==> src/rtl/acia_tx.sv <==
`default_nettype none
// ============================================================================
//  Module      : acia_tx
//  Description : Transmit section of a 6551-compatible ACIA. Holds one byte
//                in the Transmit Data Register and serialises it onto TXD as
//                start, 5-8 data bits (LSB first), optional parity and
//                1/1.5/2 stop bits, using 16 BCLK ticks per bit.
//  Revision    : 1.0  initial release
// ============================================================================
module acia_tx (
   input  logic       BCLK,
   input  logic       RESET,
   input  logic [7:0] TDR_DATA,
   input  logic       TDR_WR,
   input  logic [1:0] WL,
   input  logic       SBN,
   input  logic       PME,
   input  logic [1:0] PMC,
   input  logic       TX_BRK,
   input  logic       CTS_N,
   output logic       TXD,
   output logic       TDRE,
   output logic       TX_BUSY
);

   typedef enum logic [2:0] {
      S_IDLE   = 3'd0,
      S_START  = 3'd1,
      S_DATA   = 3'd2,
      S_PARITY = 3'd3,
      S_STOP   = 3'd4,
      S_BREAK  = 3'd5
   } state_t;

   // Last tick of a full 16-tick bit, and last tick of an 8-tick half bit.
   localparam logic [3:0] c_TICK_LAST = 4'd15;
   localparam logic [2:0] c_HALF_LAST = 3'd7;

   state_t     r_state;
   state_t     w_state_nxt;
   logic [7:0] r_tdr;
   logic       r_tdre;
   logic [7:0] r_shift;
   logic [7:0] w_shift_nxt;
   logic [3:0] r_tick;
   logic [3:0] w_tick_nxt;
   logic [2:0] r_bit_cnt;       // data bit index, or stop half-bit index
   logic [2:0] w_bit_nxt;
   logic [2:0] r_last_bit;      // index of the final data bit of this frame
   logic       r_pme;
   logic       r_par_bit;
   logic [1:0] r_stop_last;     // number of stop half-bits minus one
   logic       r_txd;
   logic       w_txd_nxt;
   logic       w_load;
   logic       w_eval;

   logic [2:0] w_last_bit;
   logic [7:0] w_mask;
   logic [7:0] w_sent;
   logic       w_par_calc;
   logic [1:0] w_stop_last;

   // Decode the frame format from the live control inputs; used only at transfer.
   always_comb begin
      w_last_bit = 3'd7 - {1'b0, WL};
      case (WL)
         2'b00:   w_mask = 8'hFF;
         2'b01:   w_mask = 8'h7F;
         2'b10:   w_mask = 8'h3F;
         default: w_mask = 8'h1F;
      endcase
      // Unsent upper bits are masked to zero so they cannot disturb the parity.
      w_sent = r_tdr & w_mask;
      case (PMC)
         2'b00:   w_par_calc = ~^w_sent;
         2'b01:   w_par_calc = ^w_sent;
         2'b10:   w_par_calc = 1'b1;
         default: w_par_calc = 1'b0;
      endcase
      // Stop length in 8-tick halves: 2 = one bit, 3 = 1.5 bits, 4 = two bits.
      if (!SBN) begin
         w_stop_last = 2'd1;
      end else if ((WL == 2'b11) && !PME) begin
         w_stop_last = 2'd2;
      end else if ((WL == 2'b00) && PME) begin
         w_stop_last = 2'd1;
      end else begin
         w_stop_last = 2'd3;
      end
   end

   // Next-state, counters and serial output for the transmit sequencer.
   always_comb begin
      w_state_nxt = r_state;
      w_tick_nxt  = r_tick + 4'd1;
      w_bit_nxt   = r_bit_cnt;
      w_shift_nxt = r_shift;
      w_load      = 1'b0;
      w_eval      = 1'b0;
      w_txd_nxt   = 1'b1;

      case (r_state)
         S_IDLE: begin
            w_tick_nxt = 4'd0;
            w_eval     = 1'b1;
         end
         S_START: begin
            if (r_tick == c_TICK_LAST) begin
               w_state_nxt = S_DATA;
               w_bit_nxt   = 3'd0;
            end
         end
         S_DATA: begin
            if (r_tick == c_TICK_LAST) begin
               w_shift_nxt = {1'b0, r_shift[7:1]};
               if (r_bit_cnt == r_last_bit) begin
                  w_state_nxt = r_pme ? S_PARITY : S_STOP;
                  w_bit_nxt   = 3'd0;
               end else begin
                  w_bit_nxt   = r_bit_cnt + 3'd1;
               end
            end
         end
         S_PARITY: begin
            if (r_tick == c_TICK_LAST) begin
               w_state_nxt = S_STOP;
               w_bit_nxt   = 3'd0;
            end
         end
         S_STOP: begin
            // The stop period is counted in half bits so 1.5 stop bits fits.
            if (r_tick[2:0] == c_HALF_LAST) begin
               if (r_bit_cnt == {1'b0, r_stop_last}) begin
                  w_eval = 1'b1;
               end else begin
                  w_bit_nxt = r_bit_cnt + 3'd1;
               end
            end
         end
         S_BREAK: begin
            w_tick_nxt = 4'd0;
            if (!TX_BRK) begin
               w_state_nxt = S_IDLE;
            end
         end
         default: begin
            w_state_nxt = S_IDLE;
            w_tick_nxt  = 4'd0;
         end
      endcase

      // Character-start decision: break first, then a pending byte with CTS.
      if (w_eval) begin
         w_tick_nxt = 4'd0;
         w_bit_nxt  = 3'd0;
         if (TX_BRK) begin
            w_state_nxt = S_BREAK;
         end else if (!r_tdre && !CTS_N) begin
            w_state_nxt = S_START;
            w_shift_nxt = r_tdr;
            w_load      = 1'b1;
         end else begin
            w_state_nxt = S_IDLE;
         end
      end

      case (w_state_nxt)
         S_START:  w_txd_nxt = 1'b0;
         S_DATA:   w_txd_nxt = w_shift_nxt[0];
         S_PARITY: w_txd_nxt = r_par_bit;
         S_STOP:   w_txd_nxt = 1'b1;
         S_BREAK:  w_txd_nxt = 1'b0;
         default:  w_txd_nxt = 1'b1;
      endcase
   end

   // Sequencer state, counters, shift register and registered TXD.
   always_ff @(posedge BCLK or negedge RESET) begin
      if (!RESET) begin
         r_state   <= S_IDLE;
         r_tick    <= 4'd0;
         r_bit_cnt <= 3'd0;
         r_shift   <= 8'h00;
         r_txd     <= 1'b1;
      end else begin
         r_state   <= w_state_nxt;
         r_tick    <= w_tick_nxt;
         r_bit_cnt <= w_bit_nxt;
         r_shift   <= w_shift_nxt;
         r_txd     <= w_txd_nxt;
      end
   end

   // Transmit Data Register, its empty flag, and the per-frame format latch.
   always_ff @(posedge BCLK or negedge RESET) begin
      if (!RESET) begin
         r_tdr       <= 8'h00;
         r_tdre      <= 1'b1;
         r_last_bit  <= 3'd7;
         r_pme       <= 1'b0;
         r_par_bit   <= 1'b0;
         r_stop_last <= 2'd1;
      end else begin
         if (w_load) begin
            // A transfer only happens with the TDR full, so no write can land here.
            r_tdre      <= 1'b1;
            r_last_bit  <= w_last_bit;
            r_pme       <= PME;
            r_par_bit   <= w_par_calc;
            r_stop_last <= w_stop_last;
         end else if (TDR_WR && r_tdre) begin
            r_tdr  <= TDR_DATA;
            r_tdre <= 1'b0;
         end
      end
   end

   assign TXD     = r_txd;
   assign TDRE    = r_tdre;
   assign TX_BUSY = (r_state != S_IDLE);

endmodule
`default_nettype wire
==> config.mk <==
export PLATFORM = ihp-sg13g2
export DESIGN_NAME = acia_tx
export DESIGN_NICKNAME = d
export VERILOG_FILES = /design/src/rtl/acia_tx.sv
export SDC_FILE = /design/constraint.sdc
export NUM_CORES = 1
export LEC_CHECK = 0
export BUFFER_PORTS_ARGS = -buffer_cell sg13g2_buf_1
export CORE_MARGIN = 24
export CORE_UTILIZATION = 57
export CTS_BUF_LIST = sg13g2_buf_16
export CTS_CLUSTER_SIZE = 7
export DETAILED_ROUTE_END_ITERATION = 6
export PLACE_DENSITY = 0.77
export SYNTH_ARGS = -nofsm -noshare
export SYNTH_HDL_FRONTEND = slang
export SYNTH_SLANG_ARGS = --single-unit
==> constraint.sdc <==
create_clock -name BCLK -period 1.8 [get_ports BCLK]
set_clock_uncertainty 0.1 [all_clocks]
set_input_delay 0.09 -clock BCLK [delete_from_list [all_inputs] [get_ports BCLK]]
set_output_delay 0.09 -clock BCLK [all_outputs]
set_load 0.01 [all_outputs]
# Yosys cells after proc, flatten, opt, wreduce, memory -nomap -nowiden
# Cells that the tools add are included.
[op_classes] n_addsub=3 eq_ne=22 muxes=38 bitwise_logic=2 n_reduce_logical=21
[op_table] cell="$mux W3" n=14
[op_table] cell="$mux W8" n=5
[op_table] cell="$pmux W8 S3" n=1
[op_table] cell="$pmux W3 S5" n=1
[op_table] cell="$eq A3 B2 Y1 const B" n=4
[op_table] cell="$eq A3 B3 Y1 const B" n=4
[op_table] cell="$ne A3 B3 Y1 const B" n=3
[op_table] cell="$pmux W3 S3" n=1
[op_table] cell="$and A8 B8 Y8" n=1
[op_table] cell="$mux W1" n=8
[op_table] cell="$mux W4" n=2
[op_table] cell="$reduce_xnor A8 Y1" n=1
[op_table] cell="$reduce_xor A8 Y1" n=1
[op_table] cell="$eq A2 B2 Y1 const B" n=3
[op_table] cell="$eq A3 B1 Y1 const B" n=2
[op_table] cell="$mux W2" n=3
[op_table] cell="$pmux W1 S3" n=2
[op_table] cell="$reduce_or A2 Y1" n=3
[op_table] cell="$reduce_and A5 Y1" n=1
[op_table] cell="$add A4 B1 Y4 const B" n=1
[op_table] cell="$eq A2 B1 Y1 const B" n=2
[op_table] cell="$eq A4 B4 Y1 const B" n=1
[op_table] cell="$logic_and A1 B1 Y1" n=4
[op_table] cell="$logic_not A2 Y1" n=2
[op_table] cell="other kinds (14)" n=16
[word_totals] reg_bits=35 out_inout_bits=3

# Depth between registers and ports, before layout
# Gate-level depths: netlist of run 1.
[depth] depth_word=8 ltp_mapped=7 mapped_depth_nobuf=6

# Least setup slack after synthesis of run 1
# No wires, ideal clock.
[synth_path] path_type="register -> register" start="register r_tick[0]" end="register r_par_bit" arrival_time_ns=1.105 slack_ns=0.475 stages_incl_launch_ff=7 n_path_buf=1 synth_period_minus_slack_ns=1.325 cell_sequence="dfrbpq_1 nand3_1 or4_1 a21o_1 buf_1 or4_1 nand3_1"
[synth_via] elab_chain_len=4
[synth_lines] item="start: declaration" line_no="45" source="logic [3:0] r_tick;"
[synth_lines] item="start signal: assignment" line_no="188" source="r_tick <= w_tick_nxt;"
[synth_lines] item="$eq A3 B3 Y1" line_no="133" source="if (r_tick[2:0] == c_HALF_LAST) begin"
[synth_lines] item="$mux W1" line_no="133"
[synth_lines] item="$pmux W1 S2" line_no="103" source="case (r_state)"
[synth_lines] item="$mux W1" line_no="154" source="if (w_eval) begin"
[synth_lines] item="end signal: assignment" line_no="210" source="r_par_bit <= w_par_calc;"
[synth_lines] item="end: declaration" line_no="51" source="logic r_par_bit;"
# Every way passes these cells.
# A chain may end at the register's enable or synchronous reset.

# Worst setup path in the final report of run 1
[layout_path] start="register r_tick[0]" end="register r_shift[2]"
[layout_via] elab_chain_len=6 elab_cells_between_ends=9
[layout_lines] item="$eq A4 B4 Y1" line_no="115" source="if (r_tick == c_TICK_LAST) begin"
[layout_lines] item="$mux W8" line_no="115"
[layout_lines] item="$mux W8" line_no="103"
[layout_lines] item="$mux W8" line_no="159" source="end else if (!r_tdre && !CTS_N) begin"
[layout_lines] item="$mux W8" line_no="157" source="if (TX_BRK) begin"
[layout_lines] item="$mux W8 *" line_no="154"
[layout_lines] item="end signal: assignment" line_no="190" source="r_shift <= w_shift_nxt;"
[layout_lines] item="end: declaration" line_no="43" source="logic [7:0] r_shift;"
# Every way passes the cells marked *; elsewhere a longest branch is shown, timed or not.

==> qor.csv, run 1 <==
stage,metric,value,unit
routing,number of DRC violations after detailed routing,0,
final_layout,Sequential Area,1670,um2
routing,Metal3 Wirelength,2490,um
worst_setup_path,crit start category,flop,
die,Core Box Area,5000,um2
power,Leak,107,nW
clock_tree,clock network latency to the later pin of the worst-skew pair,0.16,ns
power,PnR Total Power,3.34,mW
worst_setup_path,worst stage delay on the critical path,0.32,ns
worst_setup_path,crit-path cells,nand3_1 > or4_1 > a21oi_1 > buf_1 > a22oi_1 > o21ai_1,
power,Reg power frac,49.5,%
worst_setup_path,Critical Path Stages,6,
power,switching portion of total power,24.3,%
final_layout,total inserted antenna cells,0,
clock_tree,Max H-tree Level,3,
yosys,distinct cell type count of the synthesized netlist,29,
timing,share of the cycle needed by the critical path after routing,89.9,%
global_routing,wire length of the first global-routing pass,8930,um
routing,number of violations reported at the end of detailed-routing iteration 0,85,
global_routing,antenna violations before repair,0,
final_layout,count of fill cells added during filler insertion,200,
clock_tree,"CTS clk-pin slew, worst paths",0.02,ns
timing,pins over their fanout limit,0,
yosys,total standard cell area after synthesis,3110,um2
clock_tree,setup bufs post-CTS,0,
final_layout,most frequent cells in the layout,"34 x sg13g2_dfrbpq_1, 30 x sg13g2_buf_1, 23 x sg13g2_inv_1, 17 x sg13g2_o21ai_1",
timing,number of slew-limit violations in the final report,0,
clock_tree,hold-fix buffer count after cts,0,
final_layout,post-layout util,75.0,%
power,power share of the combinational group,20.4,%
die,number of tapcells,0,
place,setup slack at placement,0.247,ns
timing,number of failing setup endpoints in the final timing report,0,
worst_setup_path,required time reported for the critical path endpoint,1.71,ns
flow_run,max_cap viols,0,
die,Die Outline Area,14800,um2
die,Die Width,122,um
yosys,total nets after synthesis,193,
global_routing,pin count of the biggest net entering global routing,9,
die,starting density of the core,62.2,%
routing,wire length after detailed routing,5650,um
worst_setup_path,Critical Path Sink Type,flop,
power,power density over the cells,892,nW/um2
worst_setup_path,Critical-path top delay cell,sg13g2_a21oi_1,
die,Boundary Pins,22,
place,routability cong.,0.474,
power,Cell Int Power,2.53,mW
yosys,post-synthesis instance total,174,
yosys,dominant cell type by area after synthesis,sg13g2_dfrbpq_1,
die,die height,122,um
worst_setup_path,top cell family by delay on the critical path,compound AO/OA/AOI/OAI gates,
routing,DR vias,1437,
global_routing,vias in the first global route,1429,
routing,number of iterations in the first detailed-routing pass,4,
routing,highest routed metal layer,Metal4,
yosys,post-synthesis register bit count,34,
final_layout,Layout area overhead,20.5,%
clock_tree,Clock Sink Count,34,
yosys,share of the synthesized area in the top cell type,53.6,%
clock_tree,maximum clock path buffer count,2,
global_routing,Global Route Usage Sum,5.68,%
worst_setup_path,critical path peak fanout,8,
worst_setup_path,R2R cell count,6,
power,Max VDD drop,13.8,mV
yosys,biggest area contributors in the synthesized netlist,"sg13g2_dfrbpq_1 54%, sg13g2_mux2_1 7.0%, sg13g2_o21ai_1 5.0%",
timing,setup_tns,0,ns
worst_setup_path,start-to-end type of the worst setup path,reg -> reg,
worst_hold_path,type of the worst min-delay path,in -> reg,
outcome,result of the run,completed,
routing,Routed Antenna Nets,0,
timing,transition time at the pin with the least slew margin,0.441,ns
final_layout,"most common cell after layout, fill and taps aside",sg13g2_dfrbpq_1,
worst_setup_path,worst path arrival time,1.53,ns
clock_tree,TritonCTS clock tree,done,
yosys,number of warning messages in the yosys log,1,
final_layout,area taken by multi-input logic gates,1320,um2
final_layout,fraction of layout instances using a drive strength above 1,6.02,%
power,portion of total power attributed to the clock network,30.1,%
timing,worst slew margin relative to its limit,82.4,%
timing,final hold vios,0,
routing,routed length on Metal2,2900,um
place,count of port buffers added during placement,21,
place,placed wire-length estimate after detailed placement,4160,um
routing,wire length per cell,26.2,um
worst_setup_path,"Buf+Inv Stages, Crit Path",1,
routing,wire length on Metal4,253,um
timing,Final WS setup,0.181,ns
clock_tree,post-cts gate resize count,0,
timing,highest achievable clock rate,0.618,GHz
die,number of placement rows,18,
timing,RSZ-0062 raised after global routing,false,
power,power spent charging and discharging nets,0.811,mW
yosys,synthesized area divided by synthesized cell count,17.9,um2
clock_tree,root cell of the clock tree,sg13g2_buf_16,
routing,Avg Vias per Cell,6.65,
clock_tree,clock buffer count from CTS,9,
timing,Hold WS,0.0220,ns
worst_hold_path,worst hold path cell count,2,
yosys,sequential share of the synthesized area,53.6,%
final_layout,Final Net Count,231,
global_routing,GR Overflow Total,0,
timing,Final min period,1.62,ns
-- layer usage --
layer / global-route usage, % / vias to the layer above
Metal1: - / 714
Metal2: 14.7 / 668
Metal3: 8.68 / 55
Metal4: 0.0323 / 0
Metal5: 0 / -
-- worst paths after layout --
kind,startpoint,end,slack [ns]
worst max register to register,r_tick[0],r_shift[2],0.18
worst max-delay path,r_tick[0],r_shift[2],0.18
worst min register to register,r_shift[4],r_shift[4],0.20
min in group asynchronous,RESET,r_tdr[4],0.10
worst min-delay path,TDR_DATA[6],r_tdr[6],0.02
max in group asynchronous,RESET,r_shift[0],0.99
-- registers in the layout (all words and copies together), names as in the netlist --
register     count
TXD              1
r_state          3
TDRE             1
r_bit_cnt        3
r_par_bit        1
r_shift          8
r_stop_last      2
r_tick           4
r_tdr            8
r_last_bit       2
r_pme            1
-- cells by family after synthesis --
kind of cell / synth area share, %
AOI/OAI and AO/OA: 13.4
xor gates and xnor gates: 5.60
buffers and inverters: 3.91
DFF: 53.6
muxes: 7.01
and+or+nand+nor: 16.5
-- cells in the mapped netlist --
cell / instances
sg13g2_a21o_1: 5
sg13g2_xnor2_1: 6
sg13g2_nor2_1: 10
sg13g2_nand2_1: 12
sg13g2_a21oi_1: 7
sg13g2_inv_1: 17
sg13g2_dfrbpq_1: 34
sg13g2_or4_1: 2
sg13g2_nand3b_1: 1
sg13g2_nand3_1: 4
sg13g2_or2_2: 1
sg13g2_a221oi_1: 4
sg13g2_mux2_1: 12
sg13g2_nand4_1: 1
sg13g2_nor3_1: 4
sg13g2_nor2b_1: 4
sg13g2_buf_1: 4
sg13g2_or3_1: 1
sg13g2_and2_1: 4
sg13g2_a22oi_1: 7
sg13g2_and4_1: 1
sg13g2_or2_1: 1
sg13g2_nor4_1: 3
sg13g2_and3_1: 1
sg13g2_nand2b_2: 1
sg13g2_nand2b_1: 3
sg13g2_xor2_1: 6
sg13g2_o21ai_1: 17
sg13g2_nor4_2: 1
-- power by group through the flow --
stage	sequential, mW	combinational [mW]	clock (mW)
after floorplan	1.60	0.520	0
after global placement	1.64	0.632	0
after detailed placement	1.65	0.664	0
after CTS	1.65	0.676	1.01
after global routing	1.69	0.751	1.05
final	1.65	0.682	1.00
-- per-stage QoR --
stage / area [um2] / instances
global route: 3750 / 216
detailed placement: 3310 / 201
finish: 3750 / 216
global placement: 3310 / 201
CTS: 3750 / 216
floorplan: 3110 / 174
-- layout make-up --
class                           instances  share of cell area, %
Inverter                               17                   2.47
Clock inverter                          6                  0.872
Timing Repair Buffer                   31                   6.05
Clock buffer                            9                   10.9
Sequential cell                        34                   44.5
Multi-Input combinational cell        119                   35.3
Power figures use the tool's default switching activity.
==> run 2: changes to the inputs <==
--- a/config.mk
+++ b/config.mk
@@ -11,7 +11,8 @@
 export CTS_BUF_LIST = sg13g2_buf_16
 export CTS_CLUSTER_SIZE = 7
 export DETAILED_ROUTE_END_ITERATION = 6
-export PLACE_DENSITY = 0.77
+export GPL_TIMING_DRIVEN = 0
+export PLACE_DENSITY = 0.81
 export SYNTH_ARGS = -nofsm -noshare
 export SYNTH_HDL_FRONTEND = slang
 export SYNTH_SLANG_ARGS = --single-unit
==> run 2 against run 1 <==
  * Combinational power shrank 3%
  * Highest routed layer unchanged
  * Global-route usage shrank 0.28 points
  * Critical path type unchanged
  * First-iteration DRC count is 5.9% higher
  * Hold slack got worse by 0.0033 ns
  * Clock-buffer cell count unchanged
  * Largest cell class unchanged
  * Die area did not move
  * Non-clock buffer count rose by 3
==> qor.csv, run 2 (synthesis results as in run 1) <==
stage,metric,value,unit,change
outcome,result of the run,completed,,unchanged
clock_tree,hold-fix buffer count after cts,0,,unchanged
die,Die Width,122,um,unchanged
final_layout,total non-filler cell area in the finished layout,3770,um2,was 3750 um2
die,Boundary Pins,22,,unchanged
routing,Routed Antenna Nets,0,,unchanged
final_layout,Layout area overhead,21.2,%,was 20.5%
routing,number of iterations in the first detailed-routing pass,4,,unchanged
final_layout,fraction of layout instances using a drive strength above 1,5.48,%,was 6.02%
die,number of placement rows,18,,unchanged
die,Core Box Area,5000,um2,unchanged
die,Die Outline Area,14800,um2,unchanged
clock_tree,setup bufs post-CTS,0,,unchanged
timing,final hold vios,0,,unchanged
timing,Final min period,1.63,ns,was 1.62 ns
final_layout,area taken by multi-input logic gates,1320,um2,unchanged
final_layout,Largest regs,"r_shift x8, r_tdr x8, r_tick x4",,unchanged
worst_setup_path,start-to-end type of the worst setup path,reg -> reg,,unchanged
power,Leak,107,nW,about the same
global_routing,Metal3 track utilization from global routing,8.98,%,was 8.68%
place,placed wire-length estimate after detailed placement,4050,um,was 4160 um
timing,RSZ-0062 raised after global routing,false,,unchanged
worst_setup_path,top cell family by delay on the critical path,simple AND/OR/NAND/NOR gates,,was compound AO/OA/AOI/OAI gates
timing,pins over their fanout limit,0,,unchanged
worst_setup_path,crit start category,flop,,unchanged
global_routing,pin count of the biggest net entering global routing,9,,unchanged
clock_tree,clock buffer count from CTS,9,,unchanged
power,Max VDD drop,5.81,mV,was 13.8 mV
final_layout,total inserted antenna cells,0,,unchanged
routing,Avg Vias per Cell,6.39,,was 6.65
worst_hold_path,type of the worst min-delay path,in -> reg,,unchanged
worst_setup_path,Worst setup startpoint,r_tick[0],,unchanged
die,number of tapcells,0,,unchanged
final_layout,most frequent cells in the layout,"34 x sg13g2_dfrbpq_1, 34 x sg13g2_buf_1, 23 x sg13g2_inv_1, 17 x sg13g2_o21ai_1",,"was 34 x sg13g2_dfrbpq_1, 30 x sg13g2_buf_1, 23 x sg13g2_inv_1, 17 x sg13g2_o21ai_1"
routing,number of violations reported at the end of detailed-routing iteration 0,90,,was 85
final_layout,Final Net Count,234,,was 231
global_routing,vias in the first global route,1426,,"was 1,429"
clock_tree,Clock Sink Count,34,,unchanged
timing,Hold WS,0.0187,ns,was 0.0220 ns
power,power density over the cells,877,nW/um2,was 892 nW/um2
routing,wire length per cell,23.7,um,was 26.2 um
timing,setup_tns,0,ns,unchanged
worst_setup_path,worst stage delay on the critical path,0.29,ns,was 0.32 ns
die,starting density of the core,62.2,%,unchanged
global_routing,Global Route Usage Sum,5.39,%,was 5.68%
global_routing,wire length of the first global-routing pass,8620,um,was 8930 um
global_routing,global-route Metal2 utilization,13.1,%,was 14.7%
worst_setup_path,Critical Path Sink Type,flop,,unchanged
clock_tree,clock network latency to the later pin of the worst-skew pair,0.16,ns,about the same
routing,DR vias,1399,,"was 1,437"
worst_setup_path,crit-path cells,nand3_1 > or4_1 > a21oi_1 > buf_1 > buf_1 > mux2_1,,was nand3_1 > or4_1 > a21oi_1 > buf_1 > a22oi_1 > o21ai_1
worst_setup_path,critical path peak fanout,8,,unchanged
worst_setup_path,cell mode on critical path,sg13g2_buf_1,,
worst_hold_path,hold path startpoint,TDR_DATA[5],,was TDR_DATA[6]
timing,number of failing setup endpoints in the final timing report,0,,unchanged
timing,transition time at the pin with the least slew margin,0.340,ns,was 0.441 ns
clock_tree,root cell of the clock tree,sg13g2_buf_16,,unchanged
timing,highest achievable clock rate,0.614,GHz,was 0.618 GHz
clock_tree,post-cts gate resize count,0,,unchanged
final_layout,Sequential Area,1670,um2,unchanged
flow_run,max_cap viols,0,,unchanged
global_routing,global routing Metal4 resource utilization,0,%,was 0.0323%
clock_tree,maximum clock path buffer count,2,,unchanged
power,PnR Total Power,3.30,mW,was 3.34 mW
place,Area after DPL,3330,um2,was 3310 um2
place,count of port buffers added during placement,21,,unchanged
timing,number of slew-limit violations in the final report,0,,unchanged
final_layout,count of fill cells added during filler insertion,204,,was 200
routing,number of DRC violations after detailed routing,0,,unchanged
place,routability cong.,0.514,,was 0.474
global_routing,routing layer with the top usage in global route,Metal2,,unchanged
die,die height,122,um,unchanged
timing,worst slew margin relative to its limit,86.4,%,was 82.4%
worst_setup_path,R2R Path Start,r_tick[0],,unchanged
worst_setup_path,required time reported for the critical path endpoint,1.74,ns,was 1.71 ns
worst_setup_path,Critical-path top delay cell,sg13g2_or4_1,,was sg13g2_a21oi_1
clock_tree,Max H-tree Level,3,,unchanged
worst_setup_path,"Buf+Inv Stages, Crit Path",2,,was 1
worst_setup_path,worst path arrival time,1.57,ns,was 1.53 ns
final_layout,post-layout util,75.4,%,was 75.0%
routing,wire length after detailed routing,5200,um,was 5650 um
clock_tree,TritonCTS clock tree,done,,unchanged
timing,share of the cycle needed by the critical path after routing,90.5,%,was 89.9%
global_routing,antenna violations before repair,0,,unchanged
global_routing,GR Overflow Total,0,,unchanged
clock_tree,"CTS clk-pin slew, worst paths",0.02,ns,about the same
## run 2: cell count changes in the layout (fill, tap and decap cells not counted), sizes merged
cell,delta
buf,+3
## run 2: layout make-up
| class | count | share of cell area [%] |
|---|---|---|
| multi-input cells | 119 | 35.1 |
| plain buffers | 4 | 0.771 |
| flip-flops and latches | 34 | 44.2 |
| clock inverters | 6 | 0.867 |
| repair buffers | 30 | 5.78 |
| inverters | 17 | 2.46 |
| clock buffers | 9 | 10.8 |
## run 2: through the flow
step	std cells	worst slack [ns]
floorplan	174	0.475
global placement	195	0.244
detailed placement	204	0.186
CTS	219	0.172
global route	219	0.0117
finish	219	0.170
## run 2: final timing paths
kind / slack, ns / to / cells after the start
worst max-delay path: 0.17 / r_last_bit[0] / 6
worst min-delay path: 0.02 / r_tdr[5] / 2
worst max register to register: 0.17 / r_last_bit[0] / 6
worst min register to register: 0.20 / r_last_bit[1] / 2
max in group asynchronous: 1.05 / r_par_bit / 3
min in group asynchronous: 0.18 / r_tdr[2] / 2
## run 2: report_power, final
group          internal, mW  switching (mW)
clock                 0.734           0.267
sequential             1.47           0.166
combinational         0.325           0.338
## run 2: routing by layer
layer	routed length, um	part of all wire, %
Metal2	2610	50
Metal3	2480	48
Metal4	112	2.2
Metal5	0	0
==> run 3: changes to the inputs <==
--- a/config.mk
+++ b/config.mk
@@ -8,10 +8,10 @@
 export BUFFER_PORTS_ARGS = -buffer_cell sg13g2_buf_1
 export CORE_MARGIN = 24
 export CORE_UTILIZATION = 57
-export CTS_BUF_LIST = sg13g2_buf_16
 export CTS_CLUSTER_SIZE = 7
 export DETAILED_ROUTE_END_ITERATION = 6
 export GPL_TIMING_DRIVEN = 0
+export MAX_ROUTING_LAYER = Metal4
 export PLACE_DENSITY = 0.81
 export SYNTH_ARGS = -nofsm -noshare
 export SYNTH_HDL_FRONTEND = slang
==> run 3 against run 2 <==
  * Cell area shrank 1.7%
  * First-iteration DRC count shrank 11%
  * Flip-flop and latch count is the same
  * Largest cell class unchanged
==> qor.csv, run 3 (synthesis results as in run 1) <==
stage,metric,value,unit,change
outcome,result of the run,completed,,unchanged
final_layout,Largest regs,"r_shift x8, r_tdr x8, r_tick x4",,unchanged
power,power spent charging and discharging nets,0.701,mW,was 0.771 mW
die,number of tapcells,0,,unchanged
routing,number of violations reported at the end of detailed-routing iteration 0,80,,was 90
die,Die Width,122,um,unchanged
routing,routed length on Metal2,2880,um,was 2610 um
clock_tree,TritonCTS clock tree,done,,unchanged
final_layout,Sequential Area,1670,um2,unchanged
timing,pins over their fanout limit,0,,unchanged
routing,Avg Vias per Cell,6.19,,was 6.39
power,power share of the combinational group,25.4,%,was 20.1%
die,die height,122,um,unchanged
timing,number of failing setup endpoints in the final timing report,0,,unchanged
worst_hold_path,hold path startpoint,SBN,,was TDR_DATA[5]
timing,share of the cycle needed by the critical path after routing,91.1,%,was 90.5%
timing,highest achievable clock rate,0.610,GHz,was 0.614 GHz
clock_tree,Clock Sink Count,34,,unchanged
die,Die Outline Area,14800,um2,unchanged
worst_setup_path,crit start category,flop,,unchanged
worst_setup_path,end of the worst register-to-register path,r_last_bit[0],,unchanged
worst_setup_path,worst stage delay on the critical path,0.29,ns,about the same
routing,number of DRC violations after detailed routing,0,,unchanged
global_routing,wire length of the first global-routing pass,9000,um,was 8620 um
worst_hold_path,type of the worst min-delay path,in -> reg,,unchanged
global_routing,pin count of the biggest net entering global routing,9,,unchanged
worst_setup_path,start-to-end type of the worst setup path,reg -> reg,,unchanged
worst_setup_path,required time reported for the critical path endpoint,1.80,ns,was 1.74 ns
worst_setup_path,worst path arrival time,1.64,ns,was 1.57 ns
worst_setup_path,top cell family by delay on the critical path,simple AND/OR/NAND/NOR gates,,unchanged
worst_setup_path,critical path peak fanout,8,,unchanged
power,power density over the cells,730,nW/um2,was 877 nW/um2
final_layout,most frequent cells in the layout,"34 x sg13g2_dfrbpq_1, 34 x sg13g2_buf_1, 23 x sg13g2_inv_1, 17 x sg13g2_o21ai_1, 13 x sg13g2_dlygate4sd3_1",,"was 34 x sg13g2_dfrbpq_1, 34 x sg13g2_buf_1, 23 x sg13g2_inv_1, 17 x sg13g2_o21ai_1"
worst_setup_path,"Buf+Inv Stages, Crit Path",2,,unchanged
routing,number of iterations in the first detailed-routing pass,4,,unchanged
final_layout,post-layout util,74.1,%,was 75.4%
die,number of placement rows,18,,unchanged
place,routability cong.,0.635,,was 0.514
power,switching portion of total power,26.0,%,was 23.3%
power,PnR Total Power,2.70,mW,was 3.30 mW
worst_hold_path,worst hold path cell count,4,,was 2
final_layout,fraction of layout instances using a drive strength above 1,5.17,%,was 5.48%
routing,wire length after detailed routing,5510,um,was 5200 um
clock_tree,Max H-tree Level,3,,unchanged
worst_hold_path,worst hold endpoint,r_stop_last[0],,was r_tdr[5]
final_layout,area taken by multi-input logic gates,1320,um2,unchanged
global_routing,Global Route Usage Sum,7.76,%,was 5.39%
global_routing,vias in the first global route,1490,,"was 1,426"
clock_tree,root cell of the clock tree,sg13g2_buf_4,,was sg13g2_buf_16
routing,wire length per cell,23.8,um,was 23.7 um
timing,Final min period,1.64,ns,was 1.63 ns
routing,DR vias,1435,,"was 1,399"
worst_setup_path,R2R Path Start,r_tick[2],,was r_tick[0]
power,Leak,104,nW,was 107 nW
timing,number of slew-limit violations in the final report,0,,unchanged
final_layout,total non-filler cell area in the finished layout,3700,um2,was 3770 um2
worst_setup_path,cell mode on critical path,sg13g2_buf_1,,unchanged
timing,RSZ-0062 raised after global routing,false,,unchanged
worst_setup_path,Register-to-Register Setup Slack,0.16,ns,was 0.17 ns
timing,setup_tns,0,ns,unchanged
die,Boundary Pins,22,,unchanged
place,count of port buffers added during placement,21,,unchanged
clock_tree,clock buffer count from CTS,9,,unchanged
power,Reg power frac,60.6,%,was 49.6%
final_layout,Layout area overhead,19.1,%,was 21.2%
global_routing,antenna violations before repair,0,,unchanged
power,portion of total power attributed to the clock network,14.0,%,was 30.3%
routing,wire length on Metal4,86,um,was 112 um
die,Core Box Area,5000,um2,unchanged
timing,transition time at the pin with the least slew margin,0.331,ns,was 0.340 ns
worst_setup_path,crit-path cells,nand3_1 > or4_1 > a21oi_1 > buf_1 > buf_1 > mux2_1,,unchanged
place,Area after DPL,3330,um2,unchanged
clock_tree,clock network latency to the later pin of the worst-skew pair,0.22,ns,was 0.16 ns
worst_setup_path,R2R cell count,6,,unchanged
place,placed wire-length estimate after detailed placement,4050,um,unchanged
routing,Metal3 Wirelength,2540,um,was 2480 um
worst_setup_path,Critical-path top delay cell,sg13g2_or4_1,,unchanged
worst_setup_path,Critical Path Sink Type,flop,,unchanged
die,starting density of the core,62.2,%,unchanged
clock_tree,"CTS clk-pin slew, worst paths",0.04,ns,was 0.02 ns
routing,Routed Antenna Nets,0,,unchanged
global_routing,GR Overflow Total,0,,unchanged
timing,final hold vios,0,,unchanged
power,Cell Int Power,2.00,mW,was 2.53 mW
timing,worst slew margin relative to its limit,86.8,%,was 86.4%
clock_tree,maximum clock path buffer count,2,,unchanged
flow_run,max_cap viols,0,,unchanged
final_layout,total inserted antenna cells,0,,unchanged
final_layout,Final Net Count,247,,was 234
final_layout,count of fill cells added during filler insertion,222,,was 204
power,Max VDD drop,5.86,mV,was 5.81 mV
==> run 3: cell count changes in the layout (fill, tap and decap cells not counted), sizes merged <==
cell and change:
dlygate4sd3 +13
==> run 3: how the worst max path moves through the flow <==
| stage | startpoint | endpoint | slack [ns] | cells past startpoint |
|---|---|---|---|---|
| global placement | r_tick[0] | TXD | 0.24 | 5 |
| CTS | r_tick[0] | r_last_bit[0] | 0.17 | 6 |
| detailed placement | r_tick[0] | r_last_bit[0] | 0.19 | 6 |
| finish | r_tick[2] | r_last_bit[0] | 0.16 | 6 |
| global route | r_tick[0] | r_last_bit[0] | 0.03 | 6 |
| floorplan | r_tick[0] | r_par_bit | 0.48 | 6 |
==> run 3: routing by layer <==
metal / part of all wire, % / GRT usage, %
Metal5: 0 / -
Metal4: 1.6 / 0
Metal3: 46 / 9.08
Metal2: 52 / 13.8
==> run 3: final cells by class <==
type,count,area share (%)
sequential,34,45.0
multi-input combinational,119,35.7
timing repair buffer,43,11.6
clock buffer,9,3.53
inverter,17,2.50
clock inverter,6,0.882
buffer,4,0.784
==> run 3: worst register-to-register path, stage delays in order, from the launching register on <==
cell and delay [ns]:
sg13g2_dfrbpq_1 0.22, sg13g2_nand3_1 0.18, sg13g2_or4_1 0.29, sg13g2_a21oi_1 0.18
sg13g2_buf_1 0.14, sg13g2_buf_1 0.21, sg13g2_mux2_1 0.21
==> run 3: per-stage QoR <==
stage	worst slack (ns)	hold WS, ns	instances
6_report	0.160	0.0140	232
3_3_place_gp	0.244	0.178	195
3_5_place_dp	0.186	0.180	204
4_1_cts	0.173	0.00411	232
5_1_grt	0.0259	0.0134	232
2_1_floorplan	0.475	0.0870	174
==> run 3: what timing repair did <==
action                    in CTS  in global routing
hold endpoints to repair      14                  0
setup buffers                  0                  0
resized for setup              0                  0
hold buffers                  13                  0
==> run 3: power groups by stage <==
stage          clock, mW  sequential (mW)  combinational (mW)
6_report           0.379             1.64               0.685
5_1_grt            0.423             1.66               0.760
4_1_cts            0.391             1.64               0.678
3_5_place_dp           0             1.65               0.657
3_3_place_gp           0             1.63               0.619
2_1_floorplan          0             1.60               0.520
